$ cat config.mk
export PLATFORM = asap7
export DESIGN_NAME = rotary_ring_ctrl
export DESIGN_NICKNAME = d
export VERILOG_FILES = /design/src/rtl/rotary_ring_ctrl.sv
export SDC_FILE = /design/constraint.sdc
export NUM_CORES = 1
export LEC_CHECK = 0
export BUFFER_PORTS_ARGS = -buffer_cell BUFx2_ASAP7_75t_R
export CAP_MARGIN = 20
export CORE_MARGIN = 1
export CORE_UTILIZATION = 30
export CORNER = BC
export CTS_CLUSTER_DIAMETER = 5
export DETAILED_ROUTE_END_ITERATION = 16
export HOLD_SLACK_MARGIN = 2.0
export PLACE_DENSITY = 0.51
export SLEW_MARGIN = 30
export SYNTH_ARGS = -nofsm -noshare
export SYNTH_HDL_FRONTEND = slang
export SYNTH_SLANG_ARGS = --single-unit
$ cat constraint.sdc
# times in ps, capacitances in fF
create_clock -name clock -period 350 [get_ports clock]
set_input_delay 35 -clock clock [delete_from_list [all_inputs] [get_ports clock]]
set_output_delay 35 -clock clock [all_outputs]
set_load 1 [all_outputs]
$ cat src/rtl/rotary_ring_ctrl.sv
`default_nettype none
// ============================================================================
//  Module   : rotary_ring_ctrl
//  Purpose  : Rotary encoder / push-button front end for the LED ring driver.
//             Synchronises and debounces the raw inputs, tracks ring position
//             and colour, and issues one-cycle frame requests to the driver.
//             Optional macro BAR_MODE_EN selects a thermometer led_mask.
//  Revision : 1.0 - initial release
// ============================================================================
module rotary_ring_ctrl #(
    parameter int         DEBOUNCE_CYCLES   = 4000,
    parameter int         NUM_LEDS          = 12,
    parameter logic [7:0] DEFAULT_INTENSITY = 8'h20
) (
    input  logic                clock,
    input  logic                res_n,
    input  logic                enc_a,
    input  logic                enc_b,
    input  logic                enc_btn,
    input  logic                driver_busy,
    output logic [NUM_LEDS-1:0] led_mask,
    output logic [1:0]          colour,
    output logic [7:0]          intensity,
    output logic                refresh,
    output logic [3:0]          position
);

    localparam int          c_cnt_w   = $clog2(DEBOUNCE_CYCLES + 1);
    // Bit order {btn, b, a}; the button idles high (active-low).
    localparam logic [2:0]  c_deb_rst = 3'b100;
    localparam logic [3:0]  c_pos_max = 4'(NUM_LEDS - 1);
    localparam logic [1:0]  c_col_rst = 2'b01;

    typedef enum logic [1:0] {
        ST_IDLE  = 2'd0,
        ST_REQ   = 2'd1,
        ST_GUARD = 2'd2,
        ST_WAIT  = 2'd3
    } state_t;

    logic [2:0]          w_raw;
    logic [2:0]          r_sync1;
    logic [2:0]          r_sync2;
    logic [2:0]          w_deb;
    logic                r_a_q;
    logic                r_btn_q;
    logic                w_a_rise;
    logic                w_btn_fall;
    logic [3:0]          r_pos;
    logic [1:0]          r_col;
    logic                r_dirty;
    logic [NUM_LEDS-1:0] w_mask;
    logic [NUM_LEDS-1:0] r_led_mask;
    logic [1:0]          r_colour;
    logic                r_refresh;
    logic                r_guard_cnt;
    state_t              r_state;
    state_t              w_next;
    logic                w_load;

    assign w_raw = {enc_btn, enc_b, enc_a};

    always_ff @(posedge clock or negedge res_n) begin
        if (!res_n) begin
            r_sync1 <= c_deb_rst;
            r_sync2 <= c_deb_rst;
        end else begin
            r_sync1 <= w_raw;
            r_sync2 <= r_sync1;
        end
    end

    generate
        for (genvar g = 0; g < 3; g++) begin : g_deb
            logic [c_cnt_w-1:0] r_cnt;
            logic               r_deb_bit;

            always_ff @(posedge clock or negedge res_n) begin
                if (!res_n) begin
                    r_cnt     <= '0;
                    r_deb_bit <= c_deb_rst[g];
                end else if (r_sync2[g] == r_deb_bit) begin
                    r_cnt <= '0;
                end else if (r_cnt == c_cnt_w'(DEBOUNCE_CYCLES - 1)) begin
                    r_deb_bit <= r_sync2[g];
                    r_cnt     <= '0;
                end else begin
                    r_cnt <= r_cnt + c_cnt_w'(1);
                end
            end

            assign w_deb[g] = r_deb_bit;
        end
    endgenerate

    always_ff @(posedge clock or negedge res_n) begin
        if (!res_n) begin
            r_a_q   <= c_deb_rst[0];
            r_btn_q <= c_deb_rst[2];
        end else begin
            r_a_q   <= w_deb[0];
            r_btn_q <= w_deb[2];
        end
    end

    // One step per detent: only the debounced A rising edge counts.
    assign w_a_rise   = w_deb[0] & ~r_a_q;
    assign w_btn_fall = ~w_deb[2] & r_btn_q;

    always_ff @(posedge clock or negedge res_n) begin
        if (!res_n) begin
            r_pos   <= 4'd0;
            r_col   <= c_col_rst;
            r_dirty <= 1'b1;
        end else begin
            if (w_a_rise) begin
                if (w_deb[1]) begin
                    r_pos <= (r_pos == 4'd0) ? c_pos_max : r_pos - 4'd1;
                end else begin
                    r_pos <= (r_pos == c_pos_max) ? 4'd0 : r_pos + 4'd1;
                end
            end
            if (w_btn_fall) begin
                r_col <= (r_col == 2'b11) ? 2'b01 : r_col + 2'b01;
            end
            // A new event wins over a load in the same cycle, since the load
            // captured the pre-event state.
            if (w_a_rise || w_btn_fall) begin
                r_dirty <= 1'b1;
            end else if (w_load) begin
                r_dirty <= 1'b0;
            end
        end
    end

    always_comb begin
        w_mask = '0;
        for (int i = 0; i < NUM_LEDS; i++) begin
`ifdef BAR_MODE_EN
            w_mask[i] = (4'(i) <= r_pos);
`else
            w_mask[i] = (4'(i) == r_pos);
`endif
        end
    end

    always_comb begin
        w_next = r_state;
        w_load = 1'b0;
        case (r_state)
            ST_IDLE: begin
                if (r_dirty && !driver_busy) begin
                    w_load = 1'b1;
                    w_next = ST_REQ;
                end
            end
            ST_REQ:   w_next = ST_GUARD;
            ST_GUARD: begin
                if (r_guard_cnt) begin
                    w_next = ST_WAIT;
                end
            end
            ST_WAIT: begin
                if (!driver_busy) begin
                    w_next = ST_IDLE;
                end
            end
            default:  w_next = ST_IDLE;
        endcase
    end

    // Outputs are only reloaded on IDLE->REQ so they hold for a whole frame.
    always_ff @(posedge clock or negedge res_n) begin
        if (!res_n) begin
            r_state     <= ST_IDLE;
            r_guard_cnt <= 1'b0;
            r_refresh   <= 1'b0;
            r_led_mask  <= NUM_LEDS'(1);
            r_colour    <= c_col_rst;
        end else begin
            r_state     <= w_next;
            r_guard_cnt <= (r_state == ST_GUARD) ? ~r_guard_cnt : 1'b0;
            r_refresh   <= (r_state == ST_REQ);
            if (w_load) begin
                r_led_mask <= w_mask;
                r_colour   <= r_col;
            end
        end
    end

    assign led_mask  = r_led_mask;
    assign colour    = r_colour;
    assign intensity = DEFAULT_INTENSITY;
    assign refresh   = r_refresh;
    assign position  = r_pos;

endmodule
`default_nettype wire
# [After elaboration in Yosys (flattened, before gate mapping)]
# Index checks and enable logic that the tools add are counted.
[word_totals] out_inout_bits=27 reg_bits=72
[classes] reduce_logical=10 bitwise=8 eq_ne=25 n_addsub=6 mux=19
[ops] cell="2-to-1 mux 12 bit" count=6
[ops] cell="adder 12 x 1 -> 12 bit, second input constant" count=3
[ops] cell="equality test 12 bit, second input constant" count=3
[ops] cell="equality test 3 x 4 -> 1 bit, first input constant" count=4
[ops] cell="equality test 4 bit, first input constant" count=4
[ops] cell="2-to-1 mux 4 bit" count=3
[ops] cell="equality test 2 x 4 -> 1 bit, first input constant" count=2
[ops] cell="2-to-1 mux 2 bit" count=4
[ops] cell="one-hot mux 2 bit (4 select lines)" count=1
[ops] cell="equality test 2 bit, second input constant" count=3
[ops] cell="!= test 2 bit, second input constant" count=3
[ops] cell="NOT 1 bit" count=6
[ops] cell="AND reduction 2 bit" count=3
[ops] cell="2-to-1 mux 1 bit" count=5
[ops] cell="adder 4 x 1 -> 4 bit, second input constant" count=1
[ops] cell="equality test 1 x 4 -> 1 bit, first input constant" count=1
[ops] cell="equality test 4 bit, second input constant" count=1
[ops] cell="logical NOT 4 bit" count=1
[ops] cell="subtractor 4 x 1 -> 4 bit, second input constant" count=1
[ops] cell="equality test 1 bit" count=3
[ops] cell="AND reduction 3 bit" count=1
[ops] cell="adder 2 x 1 -> 2 bit, second input constant" count=1
[ops] cell="AND 1 bit" count=2
[ops] cell="equality test 2 x 1 -> 1 bit, second input constant" count=1
[ops] cell="5 further kinds" count=5

# [Logic depth before layout (Yosys ltp)]
# Gate-level depths: netlist (run 1).
[depth] word_depth=6 mapped_depth=5 mapped_depth_nobuf=4

# [Worst setup path after synthesis (run 1)]
# OpenSTA, ideal clock, no wires.
[synth_timing] path_type="reg-to-reg" from="register g_deb[0].r_cnt[0]" to="register g_deb[0].r_cnt[9]" arrival_ps=184.2 path_slack_ps=151.3 n_path_buf=1 period_less_slack_ps=198.7 path_stages_with_launch=6 setup_time_ps=14.5 required_ps=335.5 path_cell_list="DFFASRHQNx1 OR5x1 BUFx3 OR5x1 XOR2x2 AND2x4"
[synth_between] elab_chain_cells=3
[synth_rtl] element="start, declared" line_no="75" source="logic [c_cnt_w-1:0] r_cnt;"
[synth_rtl] element="start signal, assigned" line_no="88" source="r_cnt <= r_cnt + c_cnt_w'(1);"
[synth_rtl] element="adder 12 x 1 -> 12 bit or equality test 12 bit (tied branches)" line_no="88, 84"
[synth_rtl] element="2-to-1 mux 12 bit (*)" line_no="84" source="end else if (r_cnt == c_cnt_w'(DEBOUNCE_CYCLES - 1)) begin"
[synth_rtl] element="2-to-1 mux 12 bit (*)" line_no="82" source="end else if (r_sync2[g] == r_deb_bit) begin"
# Every way passes the cells marked *; elsewhere a longest branch is shown, timed or not.
# A chain may end at the register's enable or synchronous reset.

# [Worst setup path after layout (run 1)]
[layout_timing] from="register r_pos[3] (netlist: position[3])" to="output port position[3]"
[layout_rtl] element="start, declared" line_no="49" source="logic [3:0] r_pos;"
[layout_rtl] element="start signal, assigned" line_no="118" source="r_pos <= (r_pos == 4'd0) ? c_pos_max : r_pos - 4'd1;"
[layout_rtl] element="start signal, assigned" line_no="120" source="r_pos <= (r_pos == c_pos_max) ? 4'd0 : r_pos + 4'd1;"
[layout_rtl] element="end, declared" line_no="25" source="output logic [3:0] position"
# No word-level cell between the ends.

==> summary.txt, run 1 <==
Power
  • Peak VDD IR: between 2 and 2.5 mV
  • Int Power: ~0.33 mW
  • Comb power frac: 0.068
  • Switching Power: between 0.1 and 0.15 mW
  • Power Total: approximately 0.47 mW
  • Sw frac: 0.297
  • Pwr dens: 7920 nW/um^2
  • P_leak: 26.4 nW
  • Flop pwr share: 0.410
  • Clock group share of total power: 0.523

Floorplanning
  • Die Ht: about 15 um
  • # IOs: 33
  • Die Width: about 15 um
  • Row cnt: 47
  • Core Box Area: 162 um^2
  • Effective utilization at floorplan: 0.306
  • Area of the die: 221 um^2

Synth
  • Cell Area, Synth: just under 50 um^2
  • Top post-synthesis cells by area: DFFASRHQNx1 55%, NAND2x1 5.8%, AND3x1 4.0%
  • Seq cells post-synth: 72
  • Yosys top cell area share: 0.549
  • Post-synthesis cell count: approximately 320
  • Netlist cell types: 34
  • Dominant cell type by area after synthesis: DFFASRHQNx1
  • Top FF cell, synth: DFFASRHQNx1
  • Async SR Flop Fraction: 1.00
  • YS warnings: 1
  • Synth Area per Inst: between 0.15 and 0.2 um^2
  • Seq/Total Area, Yosys: 0.549

Cells and area
  • # nets final: about 430
  • Sequential standard cell area: about 27 um^2
  • Commonest non-fill, non-tap cell in the layout: TIEHIx1
  • Multi-input combinational cell area: 19.2 um^2
  • Share of cells above drive strength 1: 0.241
  • Fin area: slightly below 60 um^2
  • Fillers: ~800
  • Commonest non-fill, non-tap cells in the layout: 73 x TIEHIx1, 72 x DFFASRHQNx1, 36 x INVx1
  • Fin util: 0.362
  • Area Overhead vs Synth: 18.3%
  • Diodes inserted: 0

Clock network
  • CTS Buffer Depth: 2
  • Cts-stage hold buffer count: 7
  • CTS tree: done
  • TritonCTS Buffers: 9
  • Setup bufs post-CTS: 0
  • # clock sinks: 72
  • Worst-path clk slew: 17 ps
  • Resized Gates After CTS: 0
  • Clock latency at the later pin of the worst-skew pair: 47 ps
  • Root Buffer: BUFx4
  • H-tree depth: 3

Setup path
  • Worst setup SP type: register
  • WP data required: between 300 and 400 ps
  • Setup slack, reg-to-reg: around 140 ps
  • Crit path max-delay family: flip-flops
  • Worst path buffer plus inverter count: 2
  • Worst Setup End Kind: output port
  • Crit path cell chain: INVx1 -> BUFx2
  • Crit-path slowest cell: DFFASRHQNx1
  • Worst path max stage delay: ~67 ps
  • Worst setup path class: register to output port
  • Arrival @ worst endpoint: between 150 and 200 ps
  • CP Max Fanout: 11

Placement
  • RePlAce Congestion: around 0.52
  • DP Area: 56.2 um^2
  • DP Wirelength: 564 um
  • PortBufs: 24

Drt
  • DRT iter0 DRCs: 57
  • Wirelength per Cell: ~1.5 um
  • Via-per-instance ratio: 6.03
  • Routed vias: between 3000 and 4000
  • 1st-pass router iterations: 2
  • Routed WL: a little under 800 um
  • Post-route DRC violation count: 0
  • Post-route antenna net violation count: 0

Timing
  • Fmax: around 4700 MHz
  • Minimum clock period: around 210 ps
  • Worst-margin pin slew: approximately 110 ps
  • Unrepaired setup endpoints after global routing: no
  • Clock skew: 2.75 ps
  • Final worst-path cycle share: 0.613
  • Fin. Hold Viols: 0
  • Final setup fails: 0
  • Fin Setup TNS: 0 ps
  • Final Max Slew Viols: 0
  • Max_slew headroom: 0.647

Global routing
  • M3 usage: 0.0835
  • M2 Use GR: 0.105
  • Total GRT Usage: 0.0459
  • Largest net degree at the start of global routing: 29
  • First-pass GRT wire length: roughly 1300 um
  • Number of global-route vias before repair: ~2900
  • Grt M4 use: 0.0132
  • GR Overflow Total: 0
  • GR peak layer: M2

Hold path
  • Min-delay worst type: input port to register

Run
  • Max cap viols: 0

Status
  • Status: completed
[final timing paths]
path                              startpoint            endpoint  cells after the start
max                              position[3]         position[3]                      2
max reg2reg                g_deb[0].r_cnt[0]   g_deb[0].r_cnt[9]                      4
max in group asynchronous              res_n          r_state[0]                      3
min in group asynchronous              res_n  g_deb[1].r_cnt[10]                      2
min                                    enc_b          r_sync1[1]                      3
min reg2reg                       r_sync1[2]          r_sync2[2]                      1
[routing by layer]
metal | vias to the layer above | routed length, um
M1 | 1192 | -
M2 | 1809 | 342
M3 | 94 | 369
M4 | 28 | 42
M5 | 0 | 31
M6 | 0 | 0
M7 | - | 0
[power groups by stage]
stage / sequential [mW] / clock, mW / combinational [mW]
detailed placement: 0.196 / 0 / 0.0296
global route: 0.191 / 0.259 / 0.0340
finish: 0.191 / 0.243 / 0.0315
floorplan: 0.196 / 0 / 0.0219
global placement: 0.196 / 0 / 0.0295
CTS: 0.191 / 0.250 / 0.0313
[sequential cells by signal, indices dropped and copies added, names as in the netlist]
name	flops
colour	2
g_deb.r_cnt	36
g_deb.r_deb_bit	3
led_mask	12
position	4
r_a_q	1
r_btn_q	1
r_col	2
r_dirty	1
r_guard_cnt	1
r_state	2
r_sync1	3
r_sync2	3
refresh	1
[cell type report]
type / instances / area share
tie: 80 / 0.0595
multi-input combinational: 186 / 0.327
timing repair buffer: 34 / 0.0426
inverter: 36 / 0.0268
sequential: 72 / 0.464
clock buffer: 13 / 0.0295
clock inverter: 3 / 0.00421
tap: 94 / 0.0466
[worst register-to-register path, delay by kind of cell, from the launching register on]
kind | cells | stage delay (ps)
xor+xnor | 1 | 29
flops | 1 | 56
simple gates | 3 | 114
[synthesized netlist by cell type, drive strengths merged (2+ instances only)]
cell type	n
DFFASRHQN	72
INV	36
NAND2	33
AND3	27
BUF	20
AND2	15
AO21	13
OR3	12
XOR2	11
AND5	10
OR4	10
OA21	8
OR5	8
OAI21	7
OR2	7
AND4	6
NOR2	6
XNOR2	4
AO221	2
OAI22	2
[through the flow]
step	hold WS, ps	std cells	setup WS (ps)
2_1_floorplan	9.21	394	151
3_3_place_gp	31.4	494	146
3_5_place_dp	31.1	494	143
4_1_cts	2.57	517	134
5_1_grt	5.28	518	127
6_report	8.97	518	136
[cell families (layout without fill, tap and decap cells)]
family	after synthesis	count (layout)	synth area share
flops	72	72	0.549
xor+xnor	15	15	0.0484
simple gates	134	134	0.257
buf+inv	56	86	0.0630
other cells	2	80	0.00176
compound gates	37	37	0.0806
(Power assumes the default switching activity.)
==> run 2: changes to the inputs <==
Settings changed: PLACE_DENSITY 0.51 to 0.52.
Clock period 350 ps to 180 ps, I/O delays scaled along.
==> summary.txt, run 2 (synthesized netlist as in run 1, its figures left out) <==
Global routing
  • Largest net degree at the start of global routing: 18 (-38%)
  • GR Overflow Total: 0 (unchanged)
  • Number of global-route vias before repair: 3083 (+6.8%)
  • First-pass GRT wire length: 1400 um (+4.7%)
  • Total GRT Usage: 0.0479 (+0.00193)

Timing
  • Clock skew: 3.07 ps (+0.313 ps)
  • Max_slew headroom: 0.754 (+0.108)
  • Fmax: 5540 MHz
  • Final WS setup: -0.439 ps (-136 ps)
  • Final setup fails: 1 (+1)
  • Final worst-path cycle share: 1.00
  • Minimum clock period: approximately 180 ps
  • Fin. Hold Viols: 0 (unchanged)
  • Unrepaired setup endpoints after global routing: yes
  • Final Max Slew Viols: 0 (unchanged)
  • Worst-margin pin slew: 78.6 ps (-34.4 ps)

Placement
  • PortBufs: 24 (unchanged)
  • RePlAce Congestion: 0.542 (+3.8%)
  • Placement Setup Slack: 2.65 ps (-140 ps)
  • DP Wirelength: 610 um (+8.3%)

Clock network
  • Worst-path clk slew: 18 ps (about the same)
  • H-tree depth: 3 (unchanged)
  • Root Buffer: BUFx4
  • CTS tree: done
  • Clock latency at the later pin of the worst-skew pair: 47 ps (about the same)
  • CTS Buffer Depth: 2 (unchanged)
  • # clock sinks: 72 (unchanged)
  • TritonCTS Buffers: 9 (unchanged)

Power
  • P_leak: 32.8 nW (+24%)
  • Peak VDD IR: 3.52 mV (+68%)
  • Int Power: 0.590 mW (+80%)
  • Clock group share of total power: 0.482 (-0.041)
  • Pwr dens: 13700 nW/um^2 (+73%)
  • Flop pwr share: 0.424 (+0.014)
  • Sw frac: 0.317 (+0.0197)
  • Comb power frac: 0.094 (+0.026)
  • Switching Power: 0.273 mW (+98%)
  • Power Total: 0.863 mW (+85%)

Cells and area
  • Fin util: 0.388 (+0.0259)
  • Commonest non-fill, non-tap cells in the layout: 73 x TIEHIx1, 72 x DFFASRHQNx1, 47 x BUFx3
  • Share of cells above drive strength 1: 0.322 (+0.0815)
  • Fillers: 819 (+0.61%)
  • Largest reg by FF count: g_deb.r_cnt
  • Diodes inserted: 0 (unchanged)
  • # nets final: 477 (+12%)
  • Commonest non-fill, non-tap cell in the layout: TIEHIx1
  • Area Overhead vs Synth: 26.7%
  • Largest register FFs: 36 (unchanged)

Drt
  • Routed WL: 844 um (+7.5%)
  • DRT iter0 DRCs: 59 (+3.5%)
  • Wire length on M3: 425 um (+15%)
  • Post-route DRC violation count: 0 (unchanged)
  • M2 WL: 347 um (+1.5%)
  • Via-per-instance ratio: 5.80 (-3.7%)
  • 1st-pass router iterations: 4 (+2)
  • Routed vias: 3303 (+5.8%)
  • Post-route antenna net violation count: 0 (unchanged)
  • Top Layer Used: M5
  • Wirelength per Cell: 1.48 um (-2.1%)
  • Routed M4 length: 42 um (unchanged)

Floorplanning
  • Row cnt: 47 (unchanged)
  • Die Ht: 14.9 um (unchanged)
  • # IOs: 33 (unchanged)
  • Die Width: 14.9 um (unchanged)
  • Effective utilization at floorplan: 0.306 (unchanged)
  • Area of the die: 221 um^2 (unchanged)
  • Core Box Area: 162 um^2 (unchanged)

Setup path
  • Worst setup SP type: register
  • Setup slack, reg-to-reg: -0.4 ps (-139 ps)
  • Worst Setup End Kind: register
  • Arrival @ worst endpoint: 214 ps (+34 ps)
  • CP Max Fanout: 4 (-7)
  • WP data required: 213 ps (-102 ps)
  • Worst setup path class: register to register

Status
  • Failing checks: setup timing
  • Status: finished with violations

Run
  • Max cap viols: 0 (unchanged)

Hold path
  • Min-delay worst type: input port to register
run 2: cell count changes in the layout (fill, tap and decap cells not counted):
cell and change:
BUFx8 -1, BUFx2 +6, INVx4 +1, BUFx3 +45, BUFx12 -1, BUFx6f +1
run 2: final timing paths:
kind                                   start  depth (start not counted)                  to
max                        g_deb[0].r_cnt[4]                          4   g_deb[0].r_cnt[9]
min                                    enc_b                          4          r_sync1[1]
max reg2reg                g_deb[0].r_cnt[4]                          4   g_deb[0].r_cnt[9]
min reg2reg                       r_sync1[2]                          1          r_sync2[2]
max in group asynchronous              res_n                          4   g_deb[1].r_cnt[6]
min in group asynchronous              res_n                          3  g_deb[2].r_cnt[11]
run 2: cell type report:
cell class / count / area, um^2 / share of cell area
tap: 94 / 2.74 / 0.0435
sequential: 72 / 27.3 / 0.433
inverter: 36 / 1.57 / 0.0250
multi-input combinational: 186 / 19.2 / 0.305
clock buffer: 11 / 1.33 / 0.0211
clock inverter: 4 / 0.335 / 0.00532
tie: 80 / 3.50 / 0.0555
timing repair buffer: 86 / 7.03 / 0.112
run 2: what timing repair did:
item | CTS | global route
pin swaps | 1 | 4
endpoints found under the hold margin | 20 | 0
setup buffers | 3 | 8
setup endpoints to repair | 4 | 8
hold buffers | 14 | 0
resized for setup | 0 | 0
run 2: critical path: stages, from the launching register on:
cell and delay [ps]:
DFFASRHQNx1 44, OR5x1 42, OR5x1 39, XOR2x2 28, AND2x4 13
run 2: through the flow:
stage	TNS, ps	hold WS, ps	cells	area (um^2)
after floorplan	-29.2	-7.79	394	53.1
after global placement	0	19.3	529	59.4
after detailed placement	0	19.3	529	59.4
after CTS	-0.516	2.82	561	62.3
after global routing	-9.37	2.08	569	63.0
final	-0.439	4.26	569	63.0
run 2: power by group through the flow:
stage	sequential [mW]	combinational, mW	clock, mW
after detailed placement	0.377	0.0747	0
after floorplan	0.381	0.0425	0
after global placement	0.376	0.0742	0
after CTS	0.366	0.0815	0.426
final	0.366	0.0812	0.416
after global routing	0.366	0.0867	0.444
run 2: layer usage:
metal,vias up,global-route usage
M5,0,0.0237
M1,1295,-
M3,101,0.0938
M6,0,0
M4,26,0.0108
M2,1881,0.106
M7,-,0
==> run 3: changes to the inputs <==
--- a/config.mk
+++ b/config.mk
@@ -7,5 +7,4 @@
 export LEC_CHECK = 0
 export BUFFER_PORTS_ARGS = -buffer_cell BUFx2_ASAP7_75t_R
-export CAP_MARGIN = 20
 export CORE_MARGIN = 1
 export CORE_UTILIZATION = 30
--- a/constraint.sdc
+++ b/constraint.sdc
@@ -3,3 +3,3 @@
 set_input_delay 18 -clock clock [delete_from_list [all_inputs] [get_ports clock]]
 set_output_delay 18 -clock clock [all_outputs]
-set_load 1 [all_outputs]
+set_load 5 [all_outputs]
==> summary.txt, run 3 (synthesized netlist as in run 1, its figures left out) <==
Setup path
  • Arrival @ worst endpoint: 214 ps (about the same)
  • Worst setup path class: register to register
  • Crit path max-delay family: simple AND/OR/NAND/NOR gates
  • Worst Setup End Kind: register
  • WP data required: 213 ps (about the same)
  • CP Max Fanout: 4 (unchanged)
  • CP dominant cell by count: OR5x1
  • Worst path max stage delay: 44 ps (about the same)
  • Setup slack, reg-to-reg: -0.3 ps (about the same)
  • Crit path cell chain: OR5x1 -> OR5x1 -> XOR2x2 -> AND2x4
  • Worst path buffer plus inverter count: 0 (unchanged)
  • Worst setup SP type: register
  • Crit-path slowest cell: DFFASRHQNx1

Floorplanning
  • Die Ht: 14.9 um (unchanged)
  • Die Width: 14.9 um (unchanged)
  • Effective utilization at floorplan: 0.306 (unchanged)
  • Row cnt: 47 (unchanged)
  • Core Box Area: 162 um^2 (unchanged)
  • # IOs: 33 (unchanged)
  • Area of the die: 221 um^2 (unchanged)

Drt
  • Routed vias: 3301 (-0.061%)
  • 1st-pass router iterations: 4 (unchanged)
  • DRT iter0 DRCs: 64 (+8.5%)
  • Post-route antenna net violation count: 0 (unchanged)
  • Via-per-instance ratio: 5.83 (+0.47%)
  • Wirelength per Cell: 1.49 um (+0.77%)
  • Routed WL: 846 um (+0.24%)
  • Post-route DRC violation count: 0 (unchanged)

Cells and area
  • Commonest non-fill, non-tap cell in the layout: TIEHIx1
  • # nets final: 474 (-0.63%)
  • Fillers: 818 (-0.12%)
  • Fin area: 62.8 um^2 (-0.42%)
  • Diodes inserted: 0 (unchanged)
  • Layout Cells excl Fill: 566 (-0.53%)
  • Fin util: 0.386 (-0.00162)
  • Share of cells above drive strength 1: 0.318 (-0.00431)
  • Largest reg by FF count: g_deb.r_cnt
  • Largest register FFs: 36 (unchanged)
  • Area Overhead vs Synth: 26.2%
  • Commonest non-fill, non-tap cells in the layout: 73 x TIEHIx1, 72 x DFFASRHQNx1, 44 x BUFx3

Clock network
  • Resized Gates After CTS: 0 (unchanged)
  • Worst-path clk slew: 18 ps (about the same)
  • # clock sinks: 72 (unchanged)
  • TritonCTS Buffers: 9 (unchanged)
  • CTS tree: done
  • Clock latency at the later pin of the worst-skew pair: 47 ps (about the same)
  • Root Buffer: BUFx4
  • H-tree depth: 3 (unchanged)
  • CTS Buffer Depth: 2 (unchanged)

Timing
  • Hold WS: 4.17 ps (-0.0899 ps)
  • Final Max Slew Viols: 0 (unchanged)
  • Minimum clock period: 180 ps (-0.138 ps)
  • Clock skew: 2.88 ps (-0.185 ps)
  • Fin. Hold Viols: 0 (unchanged)
  • Worst-margin pin slew: 78.7 ps (+0.102 ps)
  • Final setup fails: 1 (unchanged)
  • Unrepaired setup endpoints after global routing: yes
  • Final WS setup: -0.301 ps (+0.138 ps)
  • Max_slew headroom: 0.754 (about the same)
  • Final worst-path cycle share: 1.00 (about the same)
  • Fmax: 5550 MHz (about the same)

Global routing
  • Largest net degree at the start of global routing: 18 (unchanged)
  • Total GRT Usage: 0.0480 (+0.000125)
  • Number of global-route vias before repair: 3093 (+0.32%)
  • First-pass GRT wire length: 1400 um (+0.21%)
  • GR Overflow Total: 0 (unchanged)

Placement
  • RePlAce Congestion: 0.542 (unchanged)
  • DP Area: 59.4 um^2 (unchanged)
  • DP Wirelength: 610 um (unchanged)
  • Post-placement cell count: 529 (unchanged)
  • PortBufs: 24 (unchanged)

Power
  • Pwr dens: 13800 nW/um^2 (+0.98%)
  • Power Total: 0.868 mW (+0.56%)
  • P_leak: 32.3 nW (-1.4%)
  • Peak VDD IR: 3.52 mV (+0.11%)

Status
  • Status: finished with violations
  • Failing checks: setup timing

Hold path
  • Min-delay worst type: input port to register

Run
  • Max cap viols: 0 (unchanged)
==> run 3: cell count changes in the layout (fill, tap and decap cells not counted), sizes merged <==
cell  before  now
BUF       97   94
==> run 3: stage by stage <==
stage                     worst slack [ps]  TNS, ps
after global placement                4.34        0
after CTS                           -0.516   -0.516
after floorplan                      -9.35    -29.2
after global routing                 -3.36    -9.40
after detailed placement              2.65        0
final                               -0.301   -0.301
==> run 3: worst register-to-register path, delay by kind of cell, from the launching register on <==
kind / cells / stage delay [ps]
AND/OR/NAND/NOR: 3 / 95
XOR/XNOR: 1 / 28
flip-flops: 1 / 44
==> run 3: per-layer routing <==
| metal | wire length (um) | track usage |
|---|---|---|
| M6 | 0 | 0 |
| M4 | 47 | 0.0111 |
| M7 | 0 | 0 |
| M3 | 424 | 0.0947 |
| M2 | 344 | 0.106 |
| M5 | 29 | 0.0237 |
==> run 3: area by class of cell <==
cell class | instances | area (um^2) | area share
flip-flops and latches | 72 | 27.3 | 0.435
multi-input cells | 186 | 19.2 | 0.306
repair buffers | 83 | 6.77 | 0.108
tie cells | 80 | 3.50 | 0.0558
well taps | 94 | 2.74 | 0.0437
inverters | 36 | 1.57 | 0.0251
clock buffers | 11 | 1.33 | 0.0211
clock inverters | 4 | 0.335 | 0.00534
==> run 3: repair_timing <==
item | 4_1_cts | 5_1_grt
endpoints found under the setup margin | 5 | 7
setup buffers | 4 | 4
endpoints found under the hold margin | 20 | 0
pin swaps | 1 | 4
hold buffers | 14 | 0
==> run 3: path summary, 6_finish.rpt <==
kind / depth (start not counted) / from / endpoint
min in group asynchronous: 3 / res_n / g_deb[2].r_cnt[6]
worst max register to register: 4 / g_deb[0].r_cnt[4] / g_deb[0].r_cnt[9]
worst min-delay path: 4 / enc_b / r_sync1[1]
worst min register to register: 1 / r_sync1[2] / r_sync2[2]
max in group asynchronous: 4 / res_n / g_deb[1].r_cnt[6]
worst max-delay path: 4 / g_deb[0].r_cnt[4] / g_deb[0].r_cnt[9]
==> run 3: where the power goes <==
group | internal (mW) | leakage [nW] | switching, mW
logic | 0.0335 | 23.6 | 0.0530
registers | 0.361 | 7.40 | 0.00479
clock network | 0.195 | 1.31 | 0.220
total | 0.590 | 32.3 | 0.278
